==> src/rtl/bitserial_alu_sched_pkg.sv <==
// ============================================================================
// Module : bitserial_alu_sched_pkg
// Desc   : Shared opcodes, FSM state type and default sizes for the scheduler.
// Rev    : 1.0
// ============================================================================
`default_nettype none

package bitserial_alu_sched_pkg;

    localparam int DEF_NREQ  = 4;
    localparam int DEF_WIDTH = 8;

    localparam logic [1:0] OP_AND = 2'b00;
    localparam logic [1:0] OP_XOR = 2'b01;
    localparam logic [1:0] OP_ADD = 2'b10;
    localparam logic [1:0] OP_SUB = 2'b11;

    typedef enum logic [1:0] {
        S_IDLE  = 2'd0,
        S_LOAD  = 2'd1,
        S_SHIFT = 2'd2,
        S_DONE  = 2'd3
    } state_t;

endpackage

`default_nettype wire

==> src/rtl/bitserial_alu_sched_if.sv <==
// ============================================================================
// Module : bitserial_alu_sched_if
// Desc   : Requester-side bus of the shared bit-serial ALU (requests, result).
// Rev    : 1.0
// ============================================================================
`default_nettype none

interface bitserial_alu_sched_if #(
    parameter int NREQ  = 4,
    parameter int WIDTH = 8,
    parameter int IDW   = 2
);
    logic [NREQ-1:0]       req;
    logic [2*NREQ-1:0]     op;
    logic [WIDTH*NREQ-1:0] a;
    logic [WIDTH*NREQ-1:0] b;
    logic [NREQ-1:0]       gnt;
    logic                  busy;
    logic                  done;
    logic [IDW-1:0]        done_id;
    logic [WIDTH-1:0]      result;
    logic                  cout;

    modport master (
        output req, op, a, b,
        input  gnt, busy, done, done_id, result, cout
    );

    modport slave (
        input  req, op, a, b,
        output gnt, busy, done, done_id, result, cout
    );
endinterface

`default_nettype wire

==> src/rtl/bitserial_alu_sched_slice.sv <==
// ============================================================================
// Module : bitserial_slice (+ nand-based AND/XOR cells)
// Desc   : Combinational 1-bit ALU slice for AND/XOR/ADD/SUB.
// Rev    : 1.0
// ============================================================================
`default_nettype none

module bitserial_nand_and2 (
    input  wire logic a_i,
    input  wire logic b_i,
    output logic      y_o
);
    logic w_n;
    assign w_n = ~(a_i & b_i);
    assign y_o = ~(w_n & w_n);
endmodule

module bitserial_nand_xor2 (
    input  wire logic a_i,
    input  wire logic b_i,
    output logic      y_o
);
    logic w_n1, w_n2, w_n3;
    assign w_n1 = ~(a_i & b_i);
    assign w_n2 = ~(a_i & w_n1);
    assign w_n3 = ~(b_i & w_n1);
    assign y_o  = ~(w_n2 & w_n3);
endmodule

module bitserial_slice (
    input  wire logic       a_i,
    input  wire logic       b_i,
    input  wire logic       cin_i,
    input  wire logic [1:0] op_i,
    output logic            s_o,
    output logic            co_o
);
    logic w_x, w_g, w_cq, w_sum, w_np1, w_np0, w_sel_and, w_diff, w_m, w_cx, w_cs;

    bitserial_nand_xor2 u_x    (.a_i(a_i),       .b_i(b_i),      .y_o(w_x));
    bitserial_nand_and2 u_g    (.a_i(a_i),       .b_i(b_i),      .y_o(w_g));
    bitserial_nand_and2 u_cq   (.a_i(cin_i),     .b_i(op_i[1]),  .y_o(w_cq));
    bitserial_nand_xor2 u_sum  (.a_i(w_x),       .b_i(w_cq),     .y_o(w_sum));
    bitserial_nand_xor2 u_np1  (.a_i(op_i[1]),   .b_i(1'b1),     .y_o(w_np1));
    bitserial_nand_xor2 u_np0  (.a_i(op_i[0]),   .b_i(1'b1),     .y_o(w_np0));
    bitserial_nand_and2 u_sel  (.a_i(w_np1),     .b_i(w_np0),    .y_o(w_sel_and));
    // AND result is selected by XOR-ing in the difference against the sum path.
    bitserial_nand_xor2 u_diff (.a_i(w_g),       .b_i(w_sum),    .y_o(w_diff));
    bitserial_nand_and2 u_m    (.a_i(w_sel_and), .b_i(w_diff),   .y_o(w_m));
    bitserial_nand_xor2 u_s    (.a_i(w_sum),     .b_i(w_m),      .y_o(s_o));
    // ab and cin(a^b) are never both 1, so XOR implements their OR.
    bitserial_nand_and2 u_cx   (.a_i(w_cq),      .b_i(w_x),      .y_o(w_cx));
    bitserial_nand_xor2 u_cs   (.a_i(w_g),       .b_i(w_cx),     .y_o(w_cs));
    bitserial_nand_and2 u_co   (.a_i(op_i[1]),   .b_i(w_cs),     .y_o(co_o));
endmodule

`default_nettype wire

==> src/rtl/bitserial_alu_sched.sv <==
// ============================================================================
// Module : bitserial_alu_sched
// Desc   : Round-robin scheduler sharing one bit-serial ALU slice, LSB first.
// Rev    : 1.0
// ============================================================================
`default_nettype none

module bitserial_alu_sched
    import bitserial_alu_sched_pkg::*;
#(
    parameter int NREQ  = DEF_NREQ,
    parameter int WIDTH = DEF_WIDTH,
    parameter int IDW   = 2,
    parameter int CNTW  = 3
) (
    input  wire logic            clk,
    input  wire logic            rst_n,
    bitserial_alu_sched_if.slave bus_if
);
    state_t           state_q, state_d;
    logic [IDW-1:0]   ptr_q, cur_q, done_id_q, w_win;
    logic             w_found;
    logic [1:0]       op_q, w_sel_op;
    logic [WIDTH-1:0] a_q, b_q, res_q, result_q, w_sel_a, w_sel_b, w_res_next;
    logic             carry_q, cout_q;
    logic [CNTW-1:0]  cnt_q;
    logic             w_s, w_co, w_b_eff, w_last, w_busy, w_done;

    // Rotating search starting just after the last winner.
    always_comb begin
        w_found = 1'b0;
        w_win   = '0;
        for (int k = 1; k <= NREQ; k++) begin
            if (!w_found && bus_if.req[IDW'((int'(ptr_q) + k) % NREQ)]) begin
                w_found = 1'b1;
                w_win   = IDW'((int'(ptr_q) + k) % NREQ);
            end
        end
    end

    always_comb begin
        w_sel_op = '0;
        w_sel_a  = '0;
        w_sel_b  = '0;
        for (int i = 0; i < NREQ; i++) begin
            if (cur_q == IDW'(i)) begin
                w_sel_op = bus_if.op[2*i +: 2];
                w_sel_a  = bus_if.a[WIDTH*i +: WIDTH];
                w_sel_b  = bus_if.b[WIDTH*i +: WIDTH];
            end
        end
    end

    assign w_last     = (cnt_q == CNTW'(WIDTH - 1));
    assign w_b_eff    = b_q[0] ^ (op_q == OP_SUB);
    assign w_res_next = {w_s, res_q[WIDTH-1:1]};

    bitserial_slice u_slice (
        .a_i   (a_q[0]),
        .b_i   (w_b_eff),
        .cin_i (carry_q),
        .op_i  (op_q),
        .s_o   (w_s),
        .co_o  (w_co)
    );

    always_ff @(posedge clk or negedge rst_n) begin
        if (!rst_n) state_q <= S_IDLE;
        else        state_q <= state_d;
    end

    always_comb begin
        state_d = state_q;
        w_busy  = 1'b1;
        w_done  = 1'b0;
        case (state_q)
            S_IDLE: begin
                w_busy = 1'b0;
                if (w_found) state_d = S_LOAD;
            end
            S_LOAD:  state_d = S_SHIFT;
            S_SHIFT: if (w_last) state_d = S_DONE;
            S_DONE: begin
                w_done  = 1'b1;
                state_d = S_IDLE;
            end
            default: state_d = S_IDLE;
        endcase
    end

    always_ff @(posedge clk or negedge rst_n) begin
        if (!rst_n) begin
            ptr_q     <= IDW'(NREQ - 1);
            cur_q     <= '0;
            op_q      <= '0;
            a_q       <= '0;
            b_q       <= '0;
            res_q     <= '0;
            carry_q   <= 1'b0;
            cnt_q     <= '0;
            result_q  <= '0;
            cout_q    <= 1'b0;
            done_id_q <= '0;
        end else begin
            case (state_q)
                S_IDLE: begin
                    if (w_found) begin
                        cur_q <= w_win;
                        ptr_q <= w_win;
                    end
                end
                S_LOAD: begin
                    op_q    <= w_sel_op;
                    a_q     <= w_sel_a;
                    b_q     <= w_sel_b;
                    carry_q <= (w_sel_op == OP_SUB);
                    cnt_q   <= '0;
                end
                S_SHIFT: begin
                    res_q   <= w_res_next;
                    a_q     <= a_q >> 1;
                    b_q     <= b_q >> 1;
                    carry_q <= op_q[1] & w_co;
                    cnt_q   <= cnt_q + CNTW'(1);
                    // Publish on the last bit so the outputs are valid in DONE.
                    if (w_last) begin
                        result_q  <= w_res_next;
                        cout_q    <= w_co;
                        done_id_q <= cur_q;
                    end
                end
                default: ;
            endcase
        end
    end

    assign bus_if.busy    = w_busy;
    assign bus_if.done    = w_done;
    assign bus_if.gnt     = w_busy ? (NREQ'(1) << cur_q) : '0;
    assign bus_if.done_id = done_id_q;
    assign bus_if.result  = result_q;
    assign bus_if.cout    = cout_q;

endmodule

`default_nettype wire

==> src/flat_wrapper.sv <==
// flat-port wrapper written by rule: the top's interface ports become plain ports
module bitserial_alu_sched_flat import bitserial_alu_sched_pkg::*;
#(
    parameter int NREQ  = DEF_NREQ,
    parameter int WIDTH = DEF_WIDTH,
    parameter int IDW   = 2,
    parameter int CNTW  = 3
)
  (clk, rst_n, bus_if_req, bus_if_op, bus_if_a, bus_if_b, bus_if_gnt, bus_if_busy, bus_if_done, bus_if_done_id, bus_if_result, bus_if_cout);
  bitserial_alu_sched_if #(.NREQ(NREQ), .WIDTH(WIDTH), .IDW(IDW)) bus_if_i ();
  input  wire logic clk;
  input  wire logic rst_n;
  input wire logic [$bits(bus_if_i.req)-1:0] bus_if_req;
  input wire logic [$bits(bus_if_i.op)-1:0] bus_if_op;
  input wire logic [$bits(bus_if_i.a)-1:0] bus_if_a;
  input wire logic [$bits(bus_if_i.b)-1:0] bus_if_b;
  output wire logic [$bits(bus_if_i.gnt)-1:0] bus_if_gnt;
  output wire logic [$bits(bus_if_i.busy)-1:0] bus_if_busy;
  output wire logic [$bits(bus_if_i.done)-1:0] bus_if_done;
  output wire logic [$bits(bus_if_i.done_id)-1:0] bus_if_done_id;
  output wire logic [$bits(bus_if_i.result)-1:0] bus_if_result;
  output wire logic [$bits(bus_if_i.cout)-1:0] bus_if_cout;
  assign bus_if_i.req = bus_if_req;
  assign bus_if_i.op = bus_if_op;
  assign bus_if_i.a = bus_if_a;
  assign bus_if_i.b = bus_if_b;
  assign bus_if_gnt = bus_if_i.gnt;
  assign bus_if_busy = bus_if_i.busy;
  assign bus_if_done = bus_if_i.done;
  assign bus_if_done_id = bus_if_i.done_id;
  assign bus_if_result = bus_if_i.result;
  assign bus_if_cout = bus_if_i.cout;
  bitserial_alu_sched #(.NREQ(NREQ), .WIDTH(WIDTH), .IDW(IDW), .CNTW(CNTW)) u_core (.clk(clk), .rst_n(rst_n), .bus_if(bus_if_i));
endmodule
==> config.mk <==
export PLATFORM = ihp-sg13g2
export DESIGN_NAME = bitserial_alu_sched_flat
export DESIGN_NICKNAME = d
export VERILOG_FILES = /design/src/rtl/bitserial_alu_sched_pkg.sv /design/src/rtl/bitserial_alu_sched_if.sv /design/src/rtl/bitserial_alu_sched_slice.sv /design/src/rtl/bitserial_alu_sched.sv /design/src/flat_wrapper.sv
export SDC_FILE = /design/constraint.sdc
export NUM_CORES = 1
export LEC_CHECK = 0
export ABC_AREA = 1
export CAP_MARGIN = 20
export CORE_UTILIZATION = 50
export CTS_CLUSTER_DIAMETER = 150
export DETAILED_ROUTE_END_ITERATION = 8
export DONT_BUFFER_PORTS = 1
export GPL_TIMING_DRIVEN = 0
export PLACE_DENSITY = 0.67
export SYNTH_ARGS = -nofsm -noshare
export SYNTH_HDL_FRONTEND = slang
export SYNTH_HIERARCHICAL = 1
export SYNTH_SLANG_ARGS = --single-unit
export TNS_END_PERCENT = 1
==> constraint.sdc <==
create_clock -name clk -period 2.1 [get_ports clk]
set_clock_uncertainty 0.2 [all_clocks]
set_input_delay 0.315 -clock clk [delete_from_list [all_inputs] [get_ports clk]]
set_output_delay 0.315 -clock clk [all_outputs]
set_load 0.05 [all_outputs]
==> results of run 1 <==
## cell families after synthesis
kind of cell,after synthesis
mux,4
simple gates,132
other cells,1
buf+inv,47
flops,46
compound gates,82
xor+xnor,10
## flip-flops by register name, summed over array words and instances (netlist names)
register and cells:
u_core/state_q 2, u_core/cur_q 2, u_core/cnt_q 3, u_core/bus_if.cout 1, u_core/a_q 8, u_core/b_q 8, u_core/bus_if.result 8, u_core/op_q 2
u_core/bus_if.done_id 2, u_core/ptr_q 2, u_core/carry_q 1, u_core/res_q 7
## report_power, final
part           switching, mW  internal, mW  total [mW]
sequential             0.325          1.75        2.07
clock                  0.190         0.160       0.351
combinational          0.966         0.585        1.55
total                   1.48          2.49        3.97
## cell usage in the layout (no fill, tap or decap), types with 8 or more instances in the layout
| cell type | count |
|---|---|
| nand2_1 | 71 |
| dfrbpq_1 | 46 |
| a22oi_1 | 39 |
| inv_1 | 28 |
| a21oi_1 | 23 |
| buf_1 | 21 |
| nor2_1 | 19 |
| o21ai_1 | 13 |
| buf_4 | 9 |
| nand3b_1 | 9 |
| nand2_2 | 8 |
| inv_2 | 8 |
| xor2_1 | 8 |
## per-layer routing
metal | share of wire [%] | wire [um] | up-vias
Metal1 | - | - | 1185
Metal2 | 52 | 5266 | 1021
Metal4 | 3.7 | 372 | 0
Metal5 | 0 | 0 | -
Metal3 | 44 | 4449 | 51
## final cells by class
| class | count | area share (%) |
|---|---|---|
| Clock buffer | 9 | 2.572 |
| Clock inverter | 2 | 0.2144 |
| Multi-Input combinational cell | 228 | 42.73 |
| Buffer | 12 | 2.251 |
| Sequential cell | 46 | 44.37 |
| Timing Repair Buffer | 20 | 3.430 |
| Tie cell | 2 | 0.2858 |
| Inverter | 35 | 4.144 |
## worst max path at each step
| stage | startpoint | to | slack (ns) | depth (start not counted) |
|---|---|---|---|---|
| global placement | u_core/op_q[1]$_DFFE_PN0P_ | u_core/res_q[7]$_DFFE_PN0P_ | 0.43 | 10 |
| global route | u_core/cur_q[1]$_DFFE_PN0P_ | bus_if_gnt[0] | 0.05 | 5 |
| detailed placement | u_core/cur_q[1]$_DFFE_PN0P_ | bus_if_gnt[0] | 0.23 | 5 |
| finish | u_core/cur_q[1]$_DFFE_PN0P_ | bus_if_gnt[0] | 0.20 | 5 |
| CTS | u_core/cur_q[1]$_DFFE_PN0P_ | bus_if_gnt[0] | 0.11 | 5 |
| floorplan | u_core/op_q[1]$_DFFE_PN0P_ | u_core/res_q[7]$_DFFE_PN0P_ | 0.55 | 10 |
## stage by stage
step           instances  total power, mW
2_1_floorplan        323            3.217
3_3_place_gp         323            3.505
3_5_place_dp         340            3.624
4_1_cts              351            3.981
5_1_grt              354            4.272
6_report             354            3.973
## repair_timing
action,in CTS,in global routing
gates resized for setup,1,1
hold buffers,0,3
setup endpoints to repair,1,1
hold endpoints to repair,0,13
==> summary.md, run 1 <==
| Metric | Value |
|---|---|
| Max-slew violations | 0 |
| Post-synthesis cell count | 322 |
| Max-fanout violation count | 3 |
| Status | finished, violations left |
| ANT cells | 0 |
| Multi-input gate area | 2170 um2 |
| Nets | 432 |
| Sequential area share after synthesis | 47.44% |
| Slew headroom | 72.73% |
| Post-synthesis compound-gate area fraction | 17.77% |
| R2R Path Start | u_core/op_q[1]$_DFFE_PN0P_ |
| Static Leak | 277.0 nW |
| Post-CTS setup repair buffer count | 0 |
| Worst-path fanout max | 8 |
| Taps Inserted | 0 |
| GRT Residual Overflow | 0 |
| Die area | 17550 um2 |
| Layout area overhead | 6.873% |
| Metal2 Track Usage GR | 20.21% |
| Setup WS post-layout | 0.1968 ns |
| Drt via density | 6.376 |
| Antenna Nets Post-Route | 0 |
| Post-synthesis mux area share | 1.528% |
| Worst hold start | bus_if_b[5] |
| FF-to-FF End | u_core/res_q[7]$_DFFE_PN0P_ |
| Die width | 132.5 um |
| CORE AREA | 9163 um2 |
| H-tree levels | 3 |
| CTS tree | built |
| Height of the chip | 132.5 um |
| Clock Sinks | 46 |
| Overall Global Routing Usage | 8.089% |
| Slowest stage delay, CP | 0.30 ns |
| Max stage delay cell, worst path | nor2b_2 |
| Root buffer cell | buf_4 |
| Top-count cell post-synth | nand2_1 |
| Most common cell on crit path | buf_1 |
| Share of layout cells above drive strength 1 | 12.15% |
| Pre-CTS setup slack | 0.2280 ns |
| Number of fill cells | 527 |
| Failing checks | fanout limit |
| Post-DP Area | 4883 um2 |
| GRT Metal4 Usage | 0.2960% |
| Final WL | 10090 um |
| Setup slack, reg-to-reg | 0.37 ns |
| Via count | 2257 |
| Detail Placement HPWL | 7941 um |
| Fmax achieved | 525.4 MHz |
| Final setup violation count | 0 |
| Clock slew at reported path FFs | 0.05 ns |
| Clock Tree Buf Depth | 2 |
| PortBufs | 0 |
| Synth cell count leaders | nand2_1 (71), dfrbpq_1 (46), a22oi_1 (39), inv_1 (26), a21oi_1 (23) |
| Worst endpoint required time | 1.58 ns |
| Pwr dens | 782.4 nW/um2 |
| Main flop type after synthesis | dfrbpq_1 |
| Final Util | 55.43% |
| Area share of the largest cell type after synthesis | 47.44% |
| Gp weighted congestion | 0.5772 |
| Final Cycle Share | 90.63% |
| Largest family of logic cells by synthesized area | simple AND/OR/NAND/NOR gates |
| Routed len/inst | 28.50 um |
| Syn_area_per_cell | 14.76 um2 |
| TritonCTS Buffers | 9 |
| Vias in the first global route | 2352 |
| Initial drt markers | 116 |
| RSZ-0062 raised after global routing | false |
| Xor/xnor share of the synthesized area | 3.056% |
| Data arrival, critical path | 1.39 ns |
| Library cells used by synthesis | 30 |
| Crit-path leading delay family | buffers and inverters |
| Reg area | 2253 um2 |
| WP buf/inv | 3 |
| Largest net degree at the start of global routing | 47 |
| Final hold violations | 0 |
| Latest clock arrival within the worst-skew pair | 0.23 ns |
| Min-delay worst type | input pin to flip-flop |
| Initial Util | 51.86% |
| Worst-path cell chain | nor2_2 -> buf_2 -> buf_1 -> buf_1 -> nor2b_2 |
| # DRC | 0 |
| Slew @ Worst Pin | 0.6837 ns |
| GR peak layer | Metal2 |
| Tmin final | 1.903 ns |
| Cell taking the most area after synthesis | dfrbpq_1 |
| Kind of critical path | flip-flop to primary output |
| Hold WS | 0.06991 ns |
| Area share of and/or/nand/nor cells after synthesis | 23.22% |
| Max-cap violations | 0 |
| Design Area, Final | 5079 um2 |
| Worst vdd ir | 7.573 mV |
| Drt pass-1 iters | 4 |
| First-pass GRT wire length | 15580 um |
| Initial antenna violation count | 0 |
| Setup_tns | 0 ns |
| Post-Syn Area | 4752 um2 |
| WHS Path Cells | 2 |
| CP Capture Type | primary output |
| Crit start category | flip-flop |
| Synth area leaders | dfrbpq_1 (47%), nand2_1 (11%), a22oi_1 (8.9%), a21oi_1 (4.4%), inv_1 (3.0%) |
| Worst Hold End | u_core/b_q[5]$_DFFE_PN0P_ |
| Metal3 Use GR | 12.80% |
| Worst reg2reg path depth | 10 |
| Cell Rows | 25 |
| Register bit total from synthesis | 46 |
| Yosys warnings | 18 |
| I/O Pins | 95 |
No activity file was read; power rests on OpenSTA's default activity.
==> inputs of run 2 (changes only) <==
--- a/config.mk
+++ b/config.mk
@@ -8,7 +8,9 @@
 export ABC_AREA = 1
 export CAP_MARGIN = 20
 export CORE_UTILIZATION = 50
+export CTS_BUF_LIST = sg13g2_buf_8
 export CTS_CLUSTER_DIAMETER = 150
+export CTS_CLUSTER_SIZE = 7
 export DETAILED_ROUTE_END_ITERATION = 8
 export DONT_BUFFER_PORTS = 1
 export GPL_TIMING_DRIVEN = 0
==> summary.md, run 2 (same netlist as run 1, synthesis figures left out) <==
| Metric | Value |
|---|---|
| R2R Path Start | u_core/op_q[1]$_DFFE_PN0P_ |
| CP Capture Type | primary output |
| FF-to-FF End | u_core/res_q[7]$_DFFE_PN0P_ |
| Worst reg2reg path depth | 10 |
| Setup_tns | 0 ns |
| Overall Global Routing Usage | 8.141% |
| Min-delay worst type | input pin to async pin |
| Height of the chip | 132.5 um |
| Crit start category | flip-flop |
| Worst endpoint required time | 1.58 ns |
| Clock Tree Buf Depth | 2 |
| RSZ-0062 raised after global routing | false |
| Latest clock arrival within the worst-skew pair | 0.17 ns |
| Initial drt markers | 135 |
| First-pass GRT wire length | 15630 um |
| Via count | 2281 |
| Routed len/inst | 28.68 um |
| Share of layout cells above drive strength 1 | 11.97% |
| Hold WS | 0.04625 ns |
| Worst vdd ir | 7.845 mV |
| Commonest non-fill, non-tap cell in the layout | nand2_1 |
| Routed wire length on Metal3 | 4374 um |
| Status | finished, final reports clean |
| Layout area overhead | 7.522% |
| Data arrival, critical path | 1.42 ns |
| Slew @ Worst Pin | 0.6835 ns |
| Initial Util | 51.86% |
| Max-fanout violation count | 0 |
| Final setup violation count | 0 |
| Root buffer cell | buf_8 |
| Clock slew at reported path FFs | 0.03 ns |
| Max stage delay cell, worst path | nor2b_2 |
| Max-slew violations | 0 |
| Slowest stage delay, CP | 0.30 ns |
| Die width | 132.5 um |
| Cell Rows | 25 |
| Highest-count cells in the layout ignoring fill and taps | nand2_1 (71), dfrbpq_1 (46), a22oi_1 (39), inv_1 (28), a21oi_1 (23) |
| Slew headroom | 72.74% |
| Wl on Metal2 | 5269 um |
| Worst-path cell chain | nor2_2 -> buf_1 -> buf_1 -> buf_1 -> nor2b_2 |
| ANT cells | 0 |
| Metal4 routed WL | 382 um |
| Final Cycle Share | 92.37% |
| Final hold violations | 0 |
| Initial antenna violation count | 0 |
| Setup slack, reg-to-reg | 0.36 ns |
| Largest net degree at the start of global routing | 47 |
| CTS tree | built |
| Pwr dens | 811.3 nW/um2 |
| Antenna Nets Post-Route | 0 |
| Taps Inserted | 0 |
| CORE AREA | 9163 um2 |
| # DRC | 0 |
| Worst-path fanout max | 8 |
| Nets | 429 |
| Drt pass-1 iters | 4 |
| Vias in the first global route | 2363 |
| Fmax achieved | 515.5 MHz |
| Tmin final | 1.940 ns |
| Most common cell on crit path | buf_1 |
| Drt via density | 6.499 |
| I/O Pins | 95 |
| Die area | 17550 um2 |
| PortBufs | 0 |
| Clock Sinks | 46 |
| Post-CTS setup repair buffer count | 0 |
| Gp weighted congestion | 0.5772 |
| Kind of critical path | flip-flop to primary output |
| H-tree levels | 3 |
| Final WL | 10070 um |
| TritonCTS Buffers | 9 |
| GRT Residual Overflow | 0 |
| Detail Placement HPWL | 7941 um |
| Max-cap violations | 0 |
| Static Leak | 277.3 nW |
[run 2: how the worst max path moves through the flow]
stage                                 from  cells after the start  slack [ns]                          end
4_1_cts        u_core/cur_q[1]$_DFFE_PN0P_                      5        0.03                bus_if_gnt[0]
3_5_place_dp   u_core/cur_q[1]$_DFFE_PN0P_                      5        0.23                bus_if_gnt[0]
2_1_floorplan   u_core/op_q[1]$_DFFE_PN0P_                     10        0.55  u_core/res_q[7]$_DFFE_PN0P_
3_3_place_gp    u_core/op_q[1]$_DFFE_PN0P_                     10        0.43  u_core/res_q[7]$_DFFE_PN0P_
6_report       u_core/cur_q[1]$_DFFE_PN0P_                      5        0.16                bus_if_gnt[0]
5_1_grt        u_core/cur_q[1]$_DFFE_PN0P_                      5        0.03                bus_if_gnt[0]
[run 2: critical path: cells and delay by family (launching register included)]
kind,cells,cell delay [ns]
and+or+nand+nor,2,0.43
buffers and inverters,3,0.58
DFF,1,0.24
[run 2: what timing repair did]
action,in CTS,in global routing
hold buffers,0,0
endpoints found under the setup margin,0,1
resized for setup,0,1
[run 2: final cells by class]
type / instances / area (um2)
Fill cell: 523 / 4053
Sequential cell: 46 / 2253
Multi-Input combinational cell: 228 / 2170
Clock buffer: 9 / 212.3
Inverter: 35 / 210.5
Timing Repair Buffer: 17 / 123.4
Buffer: 12 / 114.3
Tie cell: 2 / 14.52
Clock inverter: 2 / 10.89
[run 2: metrics by stage]
stage / utilization, % / cells / setup slack (ns) / cell area, um2 / power, mW
after CTS: 55.72 / 351 / 0.03352 / 5106 / 4.167
after global placement: 51.94 / 323 / 0.4253 / 4759 / 3.505
final: 55.76 / 351 / 0.1602 / 5109 / 4.145
after detailed placement: 53.29 / 340 / 0.2280 / 4883 / 3.624
after floorplan: - / 323 / 0.5508 / 4759 / 3.217
after global routing: 55.76 / 351 / 0.02923 / 5109 / 4.448
[run 2: per-layer routing]
metal / vias up / track usage, % / share of wire, %
Metal3: 66 / 12.45 / 43
Metal2: 1032 / 20.69 / 52
Metal5: - / 0 / 0.41
Metal4: 5 / 0.5113 / 3.8
Metal1: 1178 / - / -
[run 2: power by group]
group / internal (mW) / total, mW / switching, mW
clock network: 0.318 / 0.533 / 0.215
logic: 0.580 / 1.54 / 0.955
registers: 1.75 / 2.08 / 0.325
total: 2.65 / 4.15 / 1.50
==> inputs of run 3 (changes only) <==
--- a/config.mk
+++ b/config.mk
@@ -5,7 +5,6 @@
 export SDC_FILE = /design/constraint.sdc
 export NUM_CORES = 1
 export LEC_CHECK = 0
-export ABC_AREA = 1
 export CAP_MARGIN = 20
 export CORE_UTILIZATION = 50
 export CTS_BUF_LIST = sg13g2_buf_8
@@ -15,6 +14,7 @@
 export DONT_BUFFER_PORTS = 1
 export GPL_TIMING_DRIVEN = 0
 export PLACE_DENSITY = 0.67
+export SKIP_LAST_GASP = 1
 export SYNTH_ARGS = -nofsm -noshare
 export SYNTH_HDL_FRONTEND = slang
 export SYNTH_HIERARCHICAL = 1
==> summary.md, run 3 <==
| Metric | Value |
|---|---|
| Status | finished, final reports clean |
| Max-fanout violation count | 0 |
| Die width | 134.9 um |
| Worst-path cell chain | buf_2 -> buf_1 -> buf_1 -> buf_1 -> nor3_1 |
| Crit start category | flip-flop |
| Static Leak | 302.4 nW |
| Cell Rows | 26 |
| Routed wire length on Metal3 | 4873 um |
| Yosys warnings | 18 |
| Setup slack, reg-to-reg | 0.43 ns |
| Initial antenna violation count | 0 |
| Sequential area share after synthesis | 45.18% |
| Post-synthesis mux area share | 12.55% |
| Max-slew violations | 0 |
| Post-synthesis compound-gate area fraction | 10.25% |
| Pre-CTS setup slack | 0.04733 ns |
| Syn_area_per_cell | 16.35 um2 |
| Final hold violations | 0 |
| Slowest stage delay, CP | 0.59 ns |
| Crit-path leading delay family | buffers and inverters |
| Synth cell count leaders | dfrbpq_1 (46), nand2b_1 (36), nand2_1 (32), o21ai_1 (31), nand3_1 (27) |
| RSZ-0062 raised after global routing | true |
| Tmin final | 2.063 ns |
| Slew @ Worst Pin | 0.6885 ns |
| FF-to-FF End | u_core/b_q[0]$_DFFE_PN0P_ |
| Max-cap violations | 0 |
| Routed len/inst | 31.37 um |
| Kind of critical path | flip-flop to primary output |
| H-tree levels | 3 |
| Top-count cell post-synth | dfrbpq_1 |
| GRT Residual Overflow | 0 |
| Main flop type after synthesis | dfrbpq_1 |
| Cell taking the most area after synthesis | dfrbpq_1 |
| Final setup violation count | 0 |
| Area share of and/or/nand/nor cells after synthesis | 23.72% |
| Min-delay worst type | input pin to async pin |
| Antenna Nets Post-Route | 0 |
| Clock Tree Buf Depth | 2 |
| Number of fill cells | 545 |
| Clock Sinks | 46 |
| WP buf/inv | 4 |
| R2R Path Start | u_core/state_q[1]$_DFFE_PN0P_ |
| Pwr dens | 800.7 nW/um2 |
| Share of layout cells above drive strength 1 | 5.952% |
| Vias in the first global route | 2400 |
| TritonCTS Buffers | 9 |
| # DRC | 0 |
| Clock slew at reported path FFs | 0.03 ns |
| CORE AREA | 9765 um2 |
| Die area | 18190 um2 |
| Gp weighted congestion | 0.5798 |
| Detail Placement HPWL | 8430 um |
| Hold WS | 0.04324 ns |
| Register bit total from synthesis | 46 |
| Area share of the largest cell type after synthesis | 45.18% |
| Post-Syn Area | 4988 um2 |
| Nets | 414 |
| Via count | 2227 |
| Layout area overhead | 7.675% |
| Latest clock arrival within the worst-skew pair | 0.17 ns |
| Initial Util | 51.08% |
| Setup WS post-layout | 0.03676 ns |
| Taps Inserted | 0 |
| Xor/xnor share of the synthesized area | 2.619% |
| CTS tree | built |
| Library cells used by synthesis | 28 |
| Drt pass-1 iters | 4 |
| I/O Pins | 95 |
| Most common cell on crit path | buf_1 |
| Worst-path fanout max | 8 |
| Post-synthesis cell count | 305 |
| Final Cycle Share | 98.25% |
| Largest net degree at the start of global routing | 47 |
| Synth area leaders | dfrbpq_1 (45%), mux2_1 (8.7%), nand2b_1 (6.5%), o21ai_1 (5.6%), nand3_1 (4.9%) |
| Height of the chip | 134.9 um |
| Overall Global Routing Usage | 8.297% |
| Commonest non-fill, non-tap cell in the layout | dfrbpq_1 |
| PortBufs | 0 |
| Wl on Metal2 | 5486 um |
| Drt via density | 6.628 |
| Fmax achieved | 484.7 MHz |
| Worst vdd ir | 3.559 mV |
| Hold_buf cts | 0 |
| Highest-count cells in the layout ignoring fill and taps | dfrbpq_1 (46), nand2b_1 (36), buf_1 (32), nand2_1 (32), o21ai_1 (31) |
| Largest family of logic cells by synthesized area | simple AND/OR/NAND/NOR gates |
| Max stage delay cell, worst path | nor3_1 |
| Root buffer cell | buf_8 |
| Final WL | 10540 um |
| Slew headroom | 72.54% |
| Worst endpoint required time | 1.58 ns |
| CP Capture Type | primary output |
| Worst reg2reg path depth | 6 |
| Data arrival, critical path | 1.55 ns |
| Initial drt markers | 130 |
| Metal4 routed WL | 170 um |
| First-pass GRT wire length | 16520 um |
| ANT cells | 0 |
run 3: cell count changes after synthesis, moves of 11 or more:
cell	previous run	this run
o21ai_1	13	31
a21oi_1	23	12
nor2_1	19	7
inv_1	26	12
nand3_1	4	27
nand2_1	71	32
nand2b_1	1	36
a22oi_1	39	5
mux2_1	4	24
run 3: per-stage QoR:
stage | cells | area [um2] | util, % | power (mW) | setup TNS (ns)
4_1_cts | 336 | 5356 | 54.85 | 4.307 | -0.2923
3_3_place_gp | 306 | 4995 | 51.15 | 3.626 | 0
3_5_place_dp | 325 | 5133 | 52.56 | 3.760 | 0
6_report | 336 | 5371 | 55.00 | 4.300 | 0
5_1_grt | 336 | 5371 | 55.00 | 4.572 | -0.3120
2_1_floorplan | 306 | 4995 | - | 3.325 | 0
run 3: worst max-delay path by stage:
| stage | cells after the start | slack [ns] | from | end |
|---|---|---|---|---|
| 4_1_cts | 6 | -0.15 | u_core/cur_q[1]$_DFFE_PN0P_ | bus_if_gnt[3] |
| 3_5_place_dp | 6 | 0.05 | u_core/cur_q[1]$_DFFE_PN0P_ | bus_if_gnt[3] |
| 3_3_place_gp | 4 | 0.34 | u_core/cur_q[1]$_DFFE_PN0P_ | bus_if_gnt[3] |
| 5_1_grt | 5 | -0.1 | u_core/cur_q[1]$_DFFE_PN0P_ | bus_if_gnt[1] |
| 6_report | 5 | 0.04 | u_core/cur_q[1]$_DFFE_PN0P_ | bus_if_gnt[1] |
| 2_1_floorplan | 4 | 0.54 | u_core/cur_q[1]$_DFFE_PN0P_ | bus_if_gnt[2] |
run 3: cell type report:
class                      count  area, um2  area share [%]
multi-input combinational    226       2466           45.91
sequential                    46       2253           41.96
clock buffer                   9      212.3           3.953
buffer                        19      192.3           3.581
timing repair buffer          19      137.9           2.568
inverter                      13      83.46           1.554
tie                            2      14.52          0.2703
clock inverter                 2      10.89          0.2027
run 3: kinds of logic after synthesis:
group           count (synthesis)
other cells                     1
compound gates                 53
flops                          46
simple gates                  135
mux                            29
xor+xnor                        9
buf+inv                        32
run 3: routing by layer:
metal   part of all wire (%)  vias to the layer above  GRT usage (%)
Metal2                    52                     1024          20.48
Metal5                 0.095                        -              0
Metal4                   1.6                        2              0
Metal1                     -                     1157              -
Metal3                    46                       44          13.49
run 3: power by group:
part           switching, mW  internal [mW]  total [mW]
combinational          0.939          0.776        1.72
sequential             0.283           1.76        2.05
clock                  0.221          0.318       0.538
run 3: what timing repair did:
item	CTS	global route
hold endpoints to repair	0	0
setup buffers	0	0
endpoints found under the setup margin	2	4
resized for setup	0	2
